**config.mk**
```make
export PLATFORM = ihp-sg13g2
export DESIGN_NAME = fpga_test_sequencer_flat
export DESIGN_NICKNAME = d
export VERILOG_FILES = /design/src/rtl/fpga_test_sequencer_if.sv /design/src/rtl/fpga_test_sequencer.sv /design/src/flat_wrapper.sv
export SDC_FILE = /design/constraint.sdc
export NUM_CORES = 1
export LEC_CHECK = 0
export ABC_AREA = 1
export BUFFER_PORTS_ARGS = -buffer_cell sg13g2_buf_2
export CORE_AREA = 17 17 133 136
export CTS_CLUSTER_DIAMETER = 120
export DETAILED_ROUTE_END_ITERATION = 16
export DIE_AREA = 0 0 150 153
export HOLD_SLACK_MARGIN = 0.08
export PLACE_DENSITY_LB_ADDON = 0.3
export SLEW_MARGIN = 5
export SYNTH_ARGS = -nofsm -noshare
export SYNTH_HDL_FRONTEND = slang
export SYNTH_SLANG_ARGS = --single-unit
```
**constraint.sdc**
```tcl
create_clock -name clk_i -period 1.77 [get_ports clk_i]
set_clock_uncertainty 0.05 [all_clocks]
set_input_delay 0.0885 -clock clk_i [delete_from_list [all_inputs] [get_ports clk_i]]
set_output_delay 0.0885 -clock clk_i [all_outputs]
set_load 0.03 [all_outputs]
```
**src/rtl/fpga_test_sequencer_if.sv**
```systemverilog
// Bus bundle between the FPGA test sequencer and its host/DUT side.
// Carries the run configuration (start_i, num_runs_i, ch_mask_i), the
// per-channel DUT handshake (dut_done_i, dut_error_i, dut_reset_n_o,
// dut_enable_o) and the sticky status outputs (busy_o, done_o, error_o,
// timeout_o, err_ch_o, runs_done_o).
//   slave  : the sequencer (drives *_o, receives *_i)
//   master : host / DUT side (drives *_i, receives *_o)
interface fpga_test_sequencer_if #(
    parameter int NUM_CH = 4,
    parameter int RUNS_W = 8
);
    logic              start_i;
    logic [RUNS_W-1:0] num_runs_i;
    logic [NUM_CH-1:0] ch_mask_i;
    logic [NUM_CH-1:0] dut_done_i;
    logic [NUM_CH-1:0] dut_error_i;
    logic [NUM_CH-1:0] dut_reset_n_o;
    logic [NUM_CH-1:0] dut_enable_o;
    logic              busy_o;
    logic              done_o;
    logic              error_o;
    logic              timeout_o;
    logic [NUM_CH-1:0] err_ch_o;
    logic [RUNS_W-1:0] runs_done_o;

    modport slave (
        input  start_i, num_runs_i, ch_mask_i, dut_done_i, dut_error_i,
        output dut_reset_n_o, dut_enable_o, busy_o, done_o, error_o,
               timeout_o, err_ch_o, runs_done_o
    );

    modport master (
        output start_i, num_runs_i, ch_mask_i, dut_done_i, dut_error_i,
        input  dut_reset_n_o, dut_enable_o, busy_o, done_o, error_o,
               timeout_o, err_ch_o, runs_done_o
    );
endinterface

```
**src/rtl/fpga_test_sequencer.sv**
```systemverilog
// On-FPGA run controller: pulses reset, then enables the masked DUT channels,
// collects per-channel done/error, and repeats for num_runs runs with a
// per-run watchdog. Aggregate status is sticky until the next accepted start.
// Ports:
//   clk_i      system clock
//   reset_n_i  synchronous active-low reset
//   bus        fpga_test_sequencer_if.slave (config, DUT handshake, status)
// Optional build macro: STOP_ON_ERROR_EN -- the first masked DUT error ends the
// sequence (FIN next cycle, run not counted). Undefined: errors are only
// recorded and every run continues to completion or timeout.
//
// state | meaning
// IDLE  | after reset, waiting for start_i
// RST   | masked DUT channels held in reset for RST_CYC cycles
// RUN   | masked channels enabled, collecting done/error, watchdog running
// GAP   | one idle cycle between runs, decides next run or finish
// FIN   | sequence finished, status held until start_i or reset
module fpga_test_sequencer #(
    parameter int NUM_CH      = 4,
    parameter int RUNS_W      = 8,
    parameter int TIMEOUT_W   = 24,
    parameter int TIMEOUT_CYC = 2**24 - 1,
    parameter int RST_CYC     = 4
) (
    input  logic                  clk_i,
    input  logic                  reset_n_i,
    fpga_test_sequencer_if.slave  bus
);
    localparam logic [2:0] S_IDLE = 3'd0;
    localparam logic [2:0] S_RST  = 3'd1;
    localparam logic [2:0] S_RUN  = 3'd2;
    localparam logic [2:0] S_GAP  = 3'd3;
    localparam logic [2:0] S_FIN  = 3'd4;

    localparam int RST_W = (RST_CYC > 1) ? $clog2(RST_CYC) : 1;
    localparam logic [RST_W-1:0]     RST_LOAD = RST_W'(RST_CYC - 1);
    localparam logic [TIMEOUT_W-1:0] WD_LAST  = TIMEOUT_W'(TIMEOUT_CYC - 1);
    localparam logic [RUNS_W-1:0]    RUNS_MAX = '1;

    logic [2:0]           state,     state_n;
    logic [NUM_CH-1:0]    mask_q,    mask_n;
    logic [RUNS_W-1:0]    runs_q,    runs_n;
    logic [RST_W-1:0]     rst_cnt,   rst_cnt_n;
    logic [TIMEOUT_W-1:0] wd_cnt,    wd_cnt_n;
    logic [NUM_CH-1:0]    done_lat,  done_lat_n;
    logic [NUM_CH-1:0]    err_ch_q,  err_ch_n;
    logic                 timeout_q, timeout_n;
    logic                 error_q,   error_n;
    logic [RUNS_W-1:0]    runs_done, runs_done_n;

    logic [NUM_CH-1:0]    done_hit;
    logic [NUM_CH-1:0]    err_hit;
    logic                 all_done;
    logic                 start_ok;
    logic                 stop_err;

    always_comb begin
        state_n     = state;
        mask_n      = mask_q;
        runs_n      = runs_q;
        rst_cnt_n   = rst_cnt;
        wd_cnt_n    = wd_cnt;
        done_lat_n  = done_lat;
        err_ch_n    = err_ch_q;
        timeout_n   = timeout_q;
        runs_done_n = runs_done;

        start_ok = bus.start_i && ((state == S_IDLE) || (state == S_FIN));
        // Completion looks at this cycle's done too, so the last done seen at
        // an edge moves straight to GAP.
        done_hit = done_lat | (bus.dut_done_i & mask_q);
        all_done = &(done_hit | ~mask_q);
        err_hit  = bus.dut_error_i & mask_q;
`ifdef STOP_ON_ERROR_EN
        stop_err = |err_hit;
`else
        stop_err = 1'b0;
`endif

        case (state)
            S_IDLE, S_FIN: begin
                if (start_ok) begin
                    mask_n      = bus.ch_mask_i;
                    runs_n      = bus.num_runs_i;
                    err_ch_n    = '0;
                    timeout_n   = 1'b0;
                    runs_done_n = '0;
                    done_lat_n  = '0;
                    wd_cnt_n    = '0;
                    if ((bus.ch_mask_i == '0) || (bus.num_runs_i == '0)) begin
                        state_n = S_FIN;
                    end else begin
                        state_n   = S_RST;
                        rst_cnt_n = RST_LOAD;
                    end
                end
            end
            S_RST: begin
                if (rst_cnt == '0) begin
                    state_n  = S_RUN;
                    wd_cnt_n = '0;
                end else begin
                    rst_cnt_n = rst_cnt - RST_W'(1);
                end
            end
            S_RUN: begin
                done_lat_n = done_hit;
                err_ch_n   = err_ch_q | err_hit;
                wd_cnt_n   = wd_cnt + TIMEOUT_W'(1);
                if (stop_err) begin
                    state_n = S_FIN;
                end else if (all_done) begin
                    if (runs_done != RUNS_MAX) begin
                        runs_done_n = runs_done + RUNS_W'(1);
                    end
                    state_n = S_GAP;
                end else if (wd_cnt == WD_LAST) begin
                    timeout_n = 1'b1;
                    state_n   = S_FIN;
                end
            end
            S_GAP: begin
                done_lat_n = '0;
                if (runs_done == runs_q) begin
                    state_n = S_FIN;
                end else begin
                    state_n   = S_RST;
                    rst_cnt_n = RST_LOAD;
                end
            end
            default: state_n = S_IDLE;
        endcase

        error_n = (|err_ch_n) | timeout_n;
    end

    always_ff @(posedge clk_i) begin
        if (!reset_n_i) begin
            state     <= S_IDLE;
            mask_q    <= '0;
            runs_q    <= '0;
            rst_cnt   <= '0;
            wd_cnt    <= '0;
            done_lat  <= '0;
            err_ch_q  <= '0;
            timeout_q <= 1'b0;
            error_q   <= 1'b0;
            runs_done <= '0;
        end else begin
            state     <= state_n;
            mask_q    <= mask_n;
            runs_q    <= runs_n;
            rst_cnt   <= rst_cnt_n;
            wd_cnt    <= wd_cnt_n;
            done_lat  <= done_lat_n;
            err_ch_q  <= err_ch_n;
            timeout_q <= timeout_n;
            error_q   <= error_n;
            runs_done <= runs_done_n;
        end
    end

    assign bus.dut_reset_n_o = (state == S_RST) ? ~mask_q : '1;
    assign bus.dut_enable_o  = (state == S_RUN) ? mask_q : '0;
    assign bus.busy_o        = (state == S_RST) || (state == S_RUN) || (state == S_GAP);
    assign bus.done_o        = (state == S_FIN);
    assign bus.error_o       = error_q;
    assign bus.timeout_o     = timeout_q;
    assign bus.err_ch_o      = err_ch_q;
    assign bus.runs_done_o   = runs_done;
endmodule
```
**src/flat_wrapper.sv**
```systemverilog
// flat-port wrapper written by rule: the top's interface ports become plain ports
module fpga_test_sequencer_flat 
#(
    parameter int NUM_CH      = 4,
    parameter int RUNS_W      = 8,
    parameter int TIMEOUT_W   = 24,
    parameter int TIMEOUT_CYC = 2**24 - 1,
    parameter int RST_CYC     = 4
)
  (clk_i, reset_n_i, bus_start_i, bus_num_runs_i, bus_ch_mask_i, bus_dut_done_i, bus_dut_error_i, bus_dut_reset_n_o, bus_dut_enable_o, bus_busy_o, bus_done_o, bus_error_o, bus_timeout_o, bus_err_ch_o, bus_runs_done_o);
  fpga_test_sequencer_if #(.NUM_CH(NUM_CH), .RUNS_W(RUNS_W)) bus_i ();
  input  logic clk_i;
  input  logic reset_n_i;
  input wire logic [$bits(bus_i.start_i)-1:0] bus_start_i;
  input wire logic [$bits(bus_i.num_runs_i)-1:0] bus_num_runs_i;
  input wire logic [$bits(bus_i.ch_mask_i)-1:0] bus_ch_mask_i;
  input wire logic [$bits(bus_i.dut_done_i)-1:0] bus_dut_done_i;
  input wire logic [$bits(bus_i.dut_error_i)-1:0] bus_dut_error_i;
  output wire logic [$bits(bus_i.dut_reset_n_o)-1:0] bus_dut_reset_n_o;
  output wire logic [$bits(bus_i.dut_enable_o)-1:0] bus_dut_enable_o;
  output wire logic [$bits(bus_i.busy_o)-1:0] bus_busy_o;
  output wire logic [$bits(bus_i.done_o)-1:0] bus_done_o;
  output wire logic [$bits(bus_i.error_o)-1:0] bus_error_o;
  output wire logic [$bits(bus_i.timeout_o)-1:0] bus_timeout_o;
  output wire logic [$bits(bus_i.err_ch_o)-1:0] bus_err_ch_o;
  output wire logic [$bits(bus_i.runs_done_o)-1:0] bus_runs_done_o;
  assign bus_i.start_i = bus_start_i;
  assign bus_i.num_runs_i = bus_num_runs_i;
  assign bus_i.ch_mask_i = bus_ch_mask_i;
  assign bus_i.dut_done_i = bus_dut_done_i;
  assign bus_i.dut_error_i = bus_dut_error_i;
  assign bus_dut_reset_n_o = bus_i.dut_reset_n_o;
  assign bus_dut_enable_o = bus_i.dut_enable_o;
  assign bus_busy_o = bus_i.busy_o;
  assign bus_done_o = bus_i.done_o;
  assign bus_error_o = bus_i.error_o;
  assign bus_timeout_o = bus_i.timeout_o;
  assign bus_err_ch_o = bus_i.err_ch_o;
  assign bus_runs_done_o = bus_i.runs_done_o;
  fpga_test_sequencer #(.NUM_CH(NUM_CH), .RUNS_W(RUNS_W), .TIMEOUT_W(TIMEOUT_W), .TIMEOUT_CYC(TIMEOUT_CYC), .RST_CYC(RST_CYC)) u_core (.clk_i(clk_i), .reset_n_i(reset_n_i), .bus(bus_i));
endmodule
```
# == After elaboration in Yosys (flattened, before gate mapping) ==
# Cells that the tools add are included.
# op_classes
n_addsub,3
n_bitwise,7
reduce_logical,22
n_eq_ne,15
mux,29
# op_table
operator,n
$pmux W24 S3,1
$mux W24,2
$add A24 B1 Y24 const B,1
$eq A24 B24 Y1 const B,1
$mux W8,3
$mux W3,6
$mux W4,4
$pmux W8 S2,1
$or A4 B4 Y4,3
$pmux W3 S4,1
$pmux W4 S3,1
$reduce_bool A3 Y1,3
$add A8 B1 Y8 const B,1
$and A4 B4 Y4,2
$eq A8 B8 Y1,1
$logic_not A8 Y1,1
$mux W2,4
$ne A2 B1 Y1 const B,4
$ne A8 B8 Y1 const B,1
$pmux W4 S2,1
$reduce_and A4 Y1,2
$eq A3 B2 Y1 const B,2
$ne A2 B2 Y1 const B,3
$pmux W2 S3,1
other kinds (19),26
# totals
out_inout_bits,24
word_cells,86
inputBits,23
reg_bits,59

# == Longest topological paths before layout ==
# Gate-level depths: netlist (run 1).
# logic_depth
depth_word,7
mapped_depth,12
mapped_depth_nobuf,12

# == Least setup slack after synthesis (run 1) ==
# OpenSTA, ideal clock, no wires.
# synth_timing
path_type,reg2reg
from,register u_core.runs_done[0] (netlist: u_core.bus.runs_done_o[0])
to,register u_core.runs_done[0] (netlist: u_core.bus.runs_done_o[0])
setup_time_ps,119
required_time_ps,1601
synth_period_minus_slack_ps,1327
slack_ps,443
path_stages_with_launch,11
arrival_ps,1158
path_buffers,1
cell_sequence,dfrbpq_1 -> nand2_1 -> nor3_2 -> nand3_1 -> nor2b_1 -> nand3_1 -> buf_2 -> nand2_2 -> inv_1 -> nor2_1 -> nor2_1
# synth_via
elab_chain_cells,4
word_cells_on_any_way,7
classes_between,add/sub: 1; eq/ne: 2; mux: 3; reduce/logical: 1
# synth_rtl
item,line_no,rtl
start: declaration,fpga_test_sequencer.sv:49,"logic [RUNS_W-1:0] runs_done, runs_done_n;"
start signal: assignment,fpga_test_sequencer.sv:159,runs_done <= runs_done_n;
$add A8 B1 Y8,fpga_test_sequencer.sv:114,runs_done_n = runs_done + RUNS_W'(1);
$mux W8,fpga_test_sequencer.sv:113,if (runs_done != RUNS_MAX) begin
$mux W8,fpga_test_sequencer.sv:112,end else if (all_done) begin
$pmux W8 S2,fpga_test_sequencer.sv:80,case (state)
# Several ways; a longest one is shown, not always the timed one. The select of a mux whose other input is x is not followed.
# A chain may end at the register's enable or synchronous reset.

# == Worst setup path after layout (run 1) ==
# layout_timing
from,register u_core.state[0]
to,register u_core.runs_q[1]
# layout_via
elab_chain_cells,4
word_cells_on_any_way,6
classes_between,eq/ne: 1; reduce/logical: 5
# layout_rtl
item,line_no,rtl
start: declaration,fpga_test_sequencer.sv:40,"logic [2:0] state, state_n;"
start signal: assignment,fpga_test_sequencer.sv:150,state <= state_n;
$eq A3 B3 Y1 / $logic_not A3 Y1 (equally long branches),"fpga_test_sequencer.sv:68, fpga_test_sequencer.sv:80",
$logic_or A1 B1 Y1,fpga_test_sequencer.sv:68,start_ok = bus.start_i && ((state == S_IDLE) || (state == S_FIN));
$logic_and A1 B1 Y1,fpga_test_sequencer.sv:68,
$reduce_and A2 Y1 (no source line) (*),n/a,
end signal: assignment,fpga_test_sequencer.sv:152,runs_q <= runs_n;
end: declaration,fpga_test_sequencer.sv:42,"logic [RUNS_W-1:0] runs_q, runs_n;"
# Every way passes the cells marked *; elsewhere a longest branch is shown, timed or not.

==> results of run 1 <==
## power by group through the flow
stage | clock [W] | combinational (W) | sequential [W]
3_5_place_dp | 0 | 0.000928 | 0.00211
3_3_place_gp | 0 | 0.000917 | 0.00210
2_1_floorplan | 0 | 0.000664 | 0.00210
4_1_cts | 0.00111 | 0.000967 | 0.00209
6_report | 0.00109 | 0.000971 | 0.00209
5_1_grt | 0.00117 | 0.00110 | 0.00210
## registers in the layout (all words and copies together) (netlist names)
register	count
u_core.bus.err_ch_o	4
u_core.runs_q	8
u_core.rst_cnt	2
u_core.bus.runs_done_o	8
u_core.bus.timeout_o	1
u_core.state	3
u_core.bus.error_o	1
u_core.done_lat	4
u_core.mask_q	4
u_core.wd_cnt	24
## how the worst max path moves through the flow
stage	start	end	slack, ps	depth (start not counted)
2_1_floorplan	u_core.bus.runs_done_o[0]	u_core.bus.runs_done_o[0]	440	10
3_5_place_dp	u_core.bus.runs_done_o[0]	u_core.bus.runs_done_o[6]	170	9
3_3_place_gp	u_core.bus.runs_done_o[0]	u_core.bus.runs_done_o[6]	160	9
6_report	u_core.state[0]	u_core.runs_q[1]	190	7
4_1_cts	u_core.bus.runs_done_o[0]	u_core.bus.runs_done_o[6]	150	9
5_1_grt	u_core.bus.runs_done_o[0]	u_core.bus.runs_done_o[6]	30	10
## cells in the mapped netlist
cell      count
and3_1        4
nor2b_2       1
nor3_2        2
a221oi_1      2
inv_2         1
inv_1        50
tiehi         1
nor3_1       16
dfrbpq_1     59
a22oi_1       6
and2_1        1
nor2_1       65
buf_4         1
nand2_2       4
a21oi_1      34
buf_2         2
inv_4         2
xnor2_1       4
nand2b_1     10
nor2b_1      12
nand3_1      29
nand2_1      75
xor2_1        4
o21ai_1      24
a21oi_2       1
buf_1         8
nand4_1       3
nor2_2        3
## layer usage
layer | up-vias | part of all wire (%) | GRT usage, %
Metal1 | 1664 | - | -
Metal2 | 1310 | 56 | 18.12
Metal3 | 61 | 41 | 11.03
Metal4 | 0 | 3.0 | 0.1352
Metal5 | - | 0 | 0
## final cells by class
type | count | area (um2)
timing repair buffer | 90 | 952.6
inverter | 53 | 301.2
multi-input combinational | 300 | 2593
tie | 59 | 428.2
clock buffer | 17 | 391.9
fill | 757 | 5534
sequential | 59 | 2890
clock inverter | 5 | 27.22
## kinds of logic after synthesis
| family | after synthesis |
|---|---|
| buffers and inverters | 64 |
| XOR/XNOR | 8 |
| AO/OA/AOI/OAI | 67 |
| other | 1 |
| flip-flops | 59 |
| AND/OR/NAND/NOR | 225 |
## metrics by stage
step	cells	util (%)	hold WS [ps]	cell area [um2]	total power, W
floorplan	482	-	174.1	6300	0.002761
global placement	537	51.62	226.9	6771	0.003019
detailed placement	537	51.62	230.4	6771	0.003034
CTS	581	57.55	110.7	7550	0.004161
global route	583	57.81	261.9	7584	0.004365
finish	583	57.81	239.2	7584	0.004142
## worst register-to-register path: stages, from the launching register on
cell and delay, ps:
dfrbpq_1 220, nor2_1 190, nand2_2 160, buf_1 160, buf_1 130, o21ai_1 110
dlygate4sd3_1 410, a21oi_1 40
## repair_timing
action                     CTS  global route
setup buffers                0             1
hold buffers                22             1
hold endpoints to repair    29             1
setup endpoints to repair    0             6
gates resized for setup      0             1
==> out/metrics.yaml, run 1 <==
pwr:
  pwr-share-clk_pct: 26.2
  cellPowerDensity_nw_per_um2: 546.2
  power.leakage_nw: 376.4
  p_switching_w: 0.001103
  seq_power_share_pct: 50.4
  swShare_pct: 26.63
  internal-power_w: 0.003039
  p_comb_share_pct: 23.4
  ir_drop_mv: 10.86
routing:
  drtPass1Iterations: 4
  wire_per_inst_um: 19.48
  vias: 3035
  drtIter0Drc: 141
  routed_wl_mm: 11.36
  metal2_length_mm: 6.320
  metal3RoutedLength_mm: 4.692
  route.detailed.drc: 0
  route.antenna.remaining_nets: 0
  viasPerCell: 5.206
  detailroute.wirelength.metal4_um: 343
job:
  maxCapViolCount: 0
place:
  port_buffers: 46
  gp_congestion: 0.5010
  dp_hpwl_mm: 8.553
  pre_cts_ws_ps: 169.7
grt:
  grt_pass1_wl_mm: 18.82
  antenna_found_initial: 0
  grt_max_degree: 17
  grt_remaining_overflow: 0
  grt_pass1_vias: 3181
  grt.total_usage_pct: 7.151
outcome:
  outcome: "finished with violations"
  violations: "fanout limit"
floorplan:
  n_tap_cell: 0
  fp.dieH_um: 153
  dieArea_um2: 22950
  start_util_pct: 44.81
  die_w_um: 150
  io_pins: 47
  row_count: 30
  coreArea_um2: 13120
logic_synthesis:
  synth.avg_cell_area_um2: 13.86
  ys_warn_count: 1
  yosys.area.top_type: "dfrbpq_1"
  muxShareOfSynthArea_pct: 0
  synth-xor-area-share_pct: 1.975
  ys_seq_area_share_pct: 49.17
  synthTopCellsByArea: "dfrbpq_1 49%, nand2_1 9.3%, nor2_1 8.0%, a21oi_1 5.2%, inv_1 4.6%"
  ys_seq_elements: 59
  yosys.area.top_type_share_pct: 49.17
  synth-simple-area-share_pct: 31.27
  synth_cells: 424
  synth_cell_types: 28
  syn-cell-area_um2: 5879
  synth_compound_area_share_pct: 10.80
  synth_comb_area_leader: "simple AND/OR/NAND/NOR gates"
cells_and_area:
  final_cell_mix: "74 x nand2_1, 65 x nor2_1, 59 x dfrbpq_1, 59 x tiehi, 55 x inv_1"
  final_common_cell: "nand2_1"
  final_net_count: 603
  diodes: 0
  syn_to_final_growth_pct: 29.01
  drive_gt1_share_pct: 13.55
clocking:
  cts_tree: "done"
  clkLatencyLatePin_ps: 340
  root_buffer: "buf_4"
  cts.sinks: 59
  cts-htree-levels: 4
  path_clk_slew_ps: 30
  clockBufferDepth: 2
  cts_made_buffers: 17
worst_setup_path:
  crit_path_top_delay_cell: "dlygate4sd3_1"
  rrSetupSlack_ps: 190
  worst_setup_path_start_kind: "flop"
  r2r_end: "u_core.runs_q[1]"
  crit_family: "buffers and inverters"
  critical_path_class: "reg2reg"
  cp_max_fo: 6
  path_buf_inv: 3
  max_stage_delay_ps: 410
  cp_cell_sequence: "nor2_1, nand2_2, buf_1, buf_1, o21ai_1, dlygate4sd3_1, a21oi_1"
  required_ps: 1930
  r2r_cells: 7
  arrival_ps: 1740
  cpMostUsedCell: "buf_1"
  end_kind: "flop"
  r2r-start: "u_core.state[0]"
sta:
  max_freq_ghz: 0.6334
  maxSlewViolCount: 0
  drv_fanout: 1
  period_minus_slack_ps: 1579
  slew-limit-headroom_pct: 91.92
  hold_viol_final: 0
  tightest_slew_ps: 202.5
  grt_setup_unrepaired: "no"
  setup_ws_ps: 191.2
  setup_viol: 0
  fin_setup_tns_ps: 0
  post-route-period-util_pct: 89.20
hold_path:
  holdCritStartpoint: "u_core.wd_cnt[17]"
  min_path_type: "reg2reg"
  min_delay_path_depth: 2
  holdPathEnd: "u_core.wd_cnt[17]"
Power figures use the tool's default switching activity.
==> run 2: changes to the inputs <==
==> constraint.sdc (replaced) <==
create_clock -name clk_i -period 1.3 [get_ports clk_i]
set_clock_uncertainty 0.05 [all_clocks]
set_input_delay 0.065 -clock clk_i [delete_from_list [all_inputs] [get_ports clk_i]]
set_output_delay 0.065 -clock clk_i [all_outputs]
set_load 0.03 [all_outputs]
==> run 2 against run 1 <==
The run ends with fanout limit, setup timing unresolved; critical path depth increased by 3; count of clock-buffer cells in the layout unchanged; via count increased by 4.4%; routed wire length increased by 3.2%; global-route usage decreased by 0.19 points; combinational power increased by 70%; worst hold slack got worse by 170 ps; cell count increased by 6.5%; sequential share of layout area decreased by 2.1 points; total power increased by 43%; non-clock buffer count increased by 38; critical path type unchanged; critical endpoint is now u_core.wd_cnt[22].
==> out/metrics.yaml, run 2 (synthesized netlist as in run 1, its figures left out) <==
grt:
  grt_max_degree: 17
  antenna_found_initial: 0
  grt_pass1_wl_mm: 18.42
  grt_remaining_overflow: 0
  grt_pass1_vias: 3175
  grtUsagemetal4_pct: 0.1931
  use_metal2_pct: 16.90
  use_metal3_pct: 11.26
  grt.busiest_layer: "Metal2"
  grt.total_usage_pct: 6.957
sta:
  slew-limit-headroom_pct: 91.04
  tightest_slew_ps: 224.7
  hold_viol_final: 0
  grt_setup_unrepaired: "yes"
  setup_ws_ps: -18.45
  drv_fanout: 1
  max_freq_ghz: 0.7585
  period_minus_slack_ps: 1318
  maxSlewViolCount: 0
  post-route-period-util_pct: 101.4
  setup_viol: 1
clocking:
  cts_tree: "done"
  cts_made_buffers: 17
  cts.sinks: 59
  clkLatencyLatePin_ps: 330
  root_buffer: "buf_4"
  clockBufferDepth: 2
  cts-htree-levels: 4
  path_clk_slew_ps: 30
pwr:
  ir_drop_mv: 11.37
  cellPowerDensity_nw_per_um2: 738.5
  power.leakage_nw: 364.8
place:
  place_inst: 558
  gp_congestion: 0.4801
  port_buffers: 46
  dp_hpwl_mm: 8.724
routing:
  drtIter0Drc: 138
  viasPerCell: 5.105
  route.detailed.drc: 0
  vias: 3170
  routed_wl_mm: 11.72
  route.antenna.remaining_nets: 0
  drtPass1Iterations: 4
  wire_per_inst_um: 18.87
cells_and_area:
  utilization_pct: 61.34
  diodes: 0
  final_cell_mix: "67 x nand2_1, 59 x tiehi, 56 x nor2_1, 54 x dfrbpq_1, 53 x inv_1"
  final_common_cell: "nand2_1"
  layout.cells.non_filler: 621
  final_net_count: 641
  top_register: "u_core.wd_cnt"
  drive_gt1_share_pct: 19.32
  largest_register_ffs: 24
  syn_to_final_growth_pct: 36.88
floorplan:
  io_pins: 47
  dieArea_um2: 22950
  start_util_pct: 44.81
  die_w_um: 150
  row_count: 30
  coreArea_um2: 13120
  fp.dieH_um: 153
  n_tap_cell: 0
hold_path:
  min_path_type: "in2reg"
  holdPathEnd: "u_core.done_lat[0]"
  holdCritStartpoint: "bus_start_i"
  min_delay_path_depth: 5
worst_setup_path:
  path_buf_inv: 3
  crit_family: "simple AND/OR/NAND/NOR gates"
  required_ps: 1460
  crit_path_top_delay_cell: "dfrbpq_2"
  worst_setup_path_start_kind: "flop"
  r2r_cells: 10
  max_stage_delay_ps: 190
  r2r-start: "u_core.state[2]"
  end_kind: "flop"
  rrSetupSlack_ps: -20
  r2r_end: "u_core.wd_cnt[22]"
  arrival_ps: 1480
  critical_path_class: "reg2reg"
  cp_cell_sequence: "inv_4, nand3_1, buf_2, nand3_1, nand2_2, buf_1, nor3_2, and2_2, nor2_2, nor2_2"
  cp_max_fo: 5
outcome:
  violations: "fanout limit, setup timing"
  outcome: "finished with violations"
job:
  maxCapViolCount: 0
==> run 2: cell types whose count changed in the layout (fill, tap and decap cells not counted), moves of 3 or more <==
| cell | change |
|---|---|
| nor2_1 | -9 |
| nand2_2 | +7 |
| buf_2 | +4 |
| dfrbpq_2 | +5 |
| dfrbpq_1 | -5 |
| nor3_2 | +3 |
| buf_4 | +3 |
| buf_1 | +29 |
| nor3_1 | -3 |
| nand2_1 | -7 |
| buf_8 | +4 |
| nor2_2 | +9 |
==> run 2: final cells by class <==
class	instances	area [um2]
timing repair buffer	128	1305
clock inverter	5	27.22
multi-input combinational	300	2687
tie	59	428.2
clock buffer	17	391.9
inverter	53	308.4
sequential	59	2899
fill	690	5071
==> run 2: per-stage QoR <==
| stage | TNS (ps) | cell area, um2 | setup WS (ps) | power [W] | hold WS [ps] |
|---|---|---|---|---|---|
| 2_1_floorplan | 0 | 6303 | 15.75 | 0.003762 | 150.6 |
| 3_3_place_gp | 0 | 6931 | 1.364 | 0.004178 | 221.7 |
| 3_5_place_dp | -28.37 | 6931 | -16.15 | 0.004210 | 217.4 |
| 4_1_cts | 0 | 7720 | 8.776 | 0.005733 | 88.31 |
| 5_1_grt | -1582 | 8047 | -111.4 | 0.006253 | 91.19 |
| 6_report | -18.45 | 8047 | -18.45 | 0.005942 | 67.84 |
==> run 2: worst max path at each step <==
stage	startpoint	endpoint	slack, ps	cells after the start
3_5_place_dp	u_core.wd_cnt[12]	u_core.state[0]	-20	9
3_3_place_gp	u_core.wd_cnt[12]	u_core.state[0]	1	9
4_1_cts	u_core.state[2]	u_core.wd_cnt[13]	9	10
6_report	u_core.state[2]	u_core.wd_cnt[22]	-20	10
2_1_floorplan	u_core.bus.runs_done_o[1]	u_core.bus.runs_done_o[0]	20	10
5_1_grt	u_core.state[2]	u_core.wd_cnt[19]	-110	10
==> run 2: timing repair <==
item                                    CTS  global route
endpoints found under the setup margin   10            49
setup buffers                             2            18
pin swaps                                 5            20
hold endpoints to repair                 33             0
hold buffers                             21             0
gates resized for setup                   4            46
==> run 2: power by group <==
| group | internal [W] | total, W | switching (W) |
|---|---|---|---|
| Combinational | 0.000676 | 0.00165 | 0.000970 |
| Clock | 0.000937 | 0.00147 | 0.000529 |
| Sequential | 0.00274 | 0.00283 | 0.0000928 |
==> run 2: worst register-to-register path, delay by kind of cell (launching register included) <==
family | cells | stage delay, ps
simple gates | 7 | 690
buf+inv | 3 | 260
flops | 1 | 190
==> run 2: metal layers <==
metal / share of wire, % / routed length (um) / vias to the layer above
Metal5: 0 / 0 / -
Metal1: - / - / 1741
Metal2: 56 / 6521 / 1375
Metal3: 41 / 4836 / 54
Metal4: 3.1 / 363 / 0
==> run 3: changes to the inputs <==
--- a/config.mk
+++ b/config.mk
@@ -5,12 +5,12 @@
 export SDC_FILE = /design/constraint.sdc
 export NUM_CORES = 1
 export LEC_CHECK = 0
-export ABC_AREA = 1
 export BUFFER_PORTS_ARGS = -buffer_cell sg13g2_buf_2
-export CORE_AREA = 17 17 133 136
+export CORE_AREA = 17 17 135 138
 export CTS_CLUSTER_DIAMETER = 120
 export DETAILED_ROUTE_END_ITERATION = 16
-export DIE_AREA = 0 0 150 153
+export DIE_AREA = 0 0 152 155
+export GPL_ROUTABILITY_DRIVEN = 1
 export HOLD_SLACK_MARGIN = 0.08
 export PLACE_DENSITY_LB_ADDON = 0.3
 export SLEW_MARGIN = 5
==> run 3 against run 2 <==
The flow finishes with violations (fanout limit); combinational power decreased by 16%; critical path depth decreased by 3; die area increased by 2.7%; fmax increased by 6.3%; via count increased by 6.3%; worst hold slack improved by 160 ps; clock power about the same; sequential share of layout area decreased by 0.89 points; area after synthesis increased by 3.1%; cell count decreased by 5.8%; register-to-register slack improved by 80 ps; critical path type unchanged; critical endpoint is now u_core.wd_cnt[19].
==> out/metrics.yaml, run 3 <==
logic_synthesis:
  muxShareOfSynthArea_pct: 3.890
  synth_cell_types: 37
  yosys.area.top_type_share_pct: 47.67
  synth-main-ff-cell: "dfrbpq_1"
  synth_compound_area_share_pct: 13.07
  synth-xor-area-share_pct: 2.155
  synth_comb_area_leader: "simple AND/OR/NAND/NOR gates"
  ys_warn_count: 1
  ys_seq_area_share_pct: 47.67
  ys_seq_elements: 59
  synth.avg_cell_area_um2: 15.79
  yosysMostFrequentCell: "dfrbpq_1"
  synth_cells: 384
  synth_commonest_cells: "59 x dfrbpq_1, 39 x a21oi_1, 38 x nand2_1, 38 x nor2_1, 29 x o21ai_1"
  yosys.area.top_type: "dfrbpq_1"
  syn-cell-area_um2: 6064
  synth-simple-area-share_pct: 28.13
  synthTopCellsByArea: "dfrbpq_1 48%, a21oi_1 5.8%, nand2_1 4.5%, nor2_1 4.5%, o21ai_1 4.3%"
clocking:
  root_buffer: "buf_4"
  clockBufferDepth: 2
  cts-htree-levels: 4
  clkLatencyLatePin_ps: 330
  cts_tree: "done"
  path_clk_slew_ps: 30
  cts.sinks: 59
  cts_made_buffers: 17
cells_and_area:
  top_register: "u_core.wd_cnt"
  drive_gt1_share_pct: 17.95
  final_cell_mix: "59 x tiehi, 56 x dfrbpq_1, 55 x buf_2, 50 x buf_1, 38 x nand2_1"
  final_common_cell: "tiehi"
  layout.cells.non_filler: 585
  final_net_count: 605
  diodes: 0
  syn_to_final_growth_pct: 35.88
  largest_register_ffs: 24
  utilization_pct: 59.79
floorplan:
  row_count: 31
  coreArea_um2: 13780
  io_pins: 47
  start_util_pct: 44.00
  dieArea_um2: 23560
  die_w_um: 152
  n_tap_cell: 0
  fp.dieH_um: 155
worst_setup_path:
  cp_max_fo: 5
  rrSetupSlack_ps: 60
  worst_setup_path_start_kind: "flop"
  required_ps: 1460
  end_kind: "flop"
  critical_path_class: "reg2reg"
  arrival_ps: 1400
place:
  port_buffers: 46
  gp_congestion: 0.5600
  pre_cts_ws_ps: 17.71
  dp_hpwl_mm: 9.340
  place_inst: 529
routing:
  drtIter0Drc: 257
  viasPerCell: 5.762
  route.detailed.drc: 0
  wire_per_inst_um: 22.02
  routed_wl_mm: 12.88
  route.antenna.remaining_nets: 0
  drtPass1Iterations: 4
  vias: 3371
pwr:
  power.leakage_nw: 392.8
  cellPowerDensity_nw_per_um2: 672.2
  ir_drop_mv: 10.82
sta:
  grt_setup_unrepaired: "yes"
  setup_ws_ps: 59.48
  setup_viol: 0
  max_freq_ghz: 0.8061
  post-route-period-util_pct: 95.42
  hold_ws_ps: 232.5
  hold_viol_final: 0
  maxSlewViolCount: 0
  drv_fanout: 1
  slew-limit-headroom_pct: 87.73
  tightest_slew_ps: 307.6
  period_minus_slack_ps: 1241
grt:
  grt_pass1_wl_mm: 20.43
  grt.total_usage_pct: 7.610
  grt_pass1_vias: 3303
  antenna_found_initial: 0
  grt_remaining_overflow: 0
  grt_max_degree: 17
outcome:
  outcome: "finished with violations"
  violations: "fanout limit"
hold_path:
  min_path_type: "in2reg"
job:
  maxCapViolCount: 0
==> run 3: layout make-up <==
class	count	area [um2]
repair buffers	138	1453
inverters	20	114.3
flip-flops and latches	59	2896
fillers	749	5541
clock buffers	17	391.9
clock inverters	5	27.22
tie cells	59	428.2
multi-input cells	287	2928
==> run 3: final timing paths <==
check,endpoint,cells after the start,from
setup / recovery,u_core.wd_cnt[19],7,u_core.state[0]
setup reg to reg,u_core.wd_cnt[19],7,u_core.state[0]
hold / removal,u_core.mask_q[1],4,bus_ch_mask_i[1]
hold reg to reg,u_core.wd_cnt[7],1,u_core.wd_cnt[7]
==> run 3: layer usage <==
layer	track usage (%)	vias to the layer above	routed length, um
Metal1	-	1748	-
Metal2	20.98	1526	7128
Metal3	10.76	97	5184
Metal4	0.1188	0	567
Metal5	0	-	0
==> run 3: repair_timing <==
action                                 CTS  global route
setup buffers                            3             9
gates resized for setup                  5            35
cloned                                   0             0
hold buffers                            22             0
setup endpoints to repair                9            31
pin swaps                                2             9
endpoints found under the hold margin   28             0
==> run 3: critical path, cell delays in order, from the launching register on <==
cell and delay (ps):
dfrbpq_2 210, buf_1 90, nor2_1 120, nand2_2 120, o21ai_1 70, buf_2 120, and4_1 170, mux2_1 160
==> run 3: through the flow <==
stage                     total power, W  cell area (um2)  setup TNS (ps)
after global routing            0.005786             8239          -34.08
after floorplan                 0.003472             6485               0
after detailed placement        0.003843             7161               0
final                           0.005538             8239               0
after CTS                       0.005389             7976          -24.65
after global placement          0.003806             7161               0
==> run 3: logic make-up (layout without fill, tap and decap cells) <==
logic type | count (synthesis) | count (layout)
other | 1 | 59
AO/OA/AOI/OAI | 83 | 83
XOR/XNOR | 9 | 9
flip-flops | 59 | 59
buffers and inverters | 37 | 180
multiplexers | 13 | 13
AND/OR/NAND/NOR | 182 | 182
==> run 3: report_power, final <==
| group | internal (W) | switching (W) |
|---|---|---|
| sequential | 0.00263 | 0.0000609 |
| combinational | 0.000578 | 0.000800 |
| clock | 0.000937 | 0.000533 |
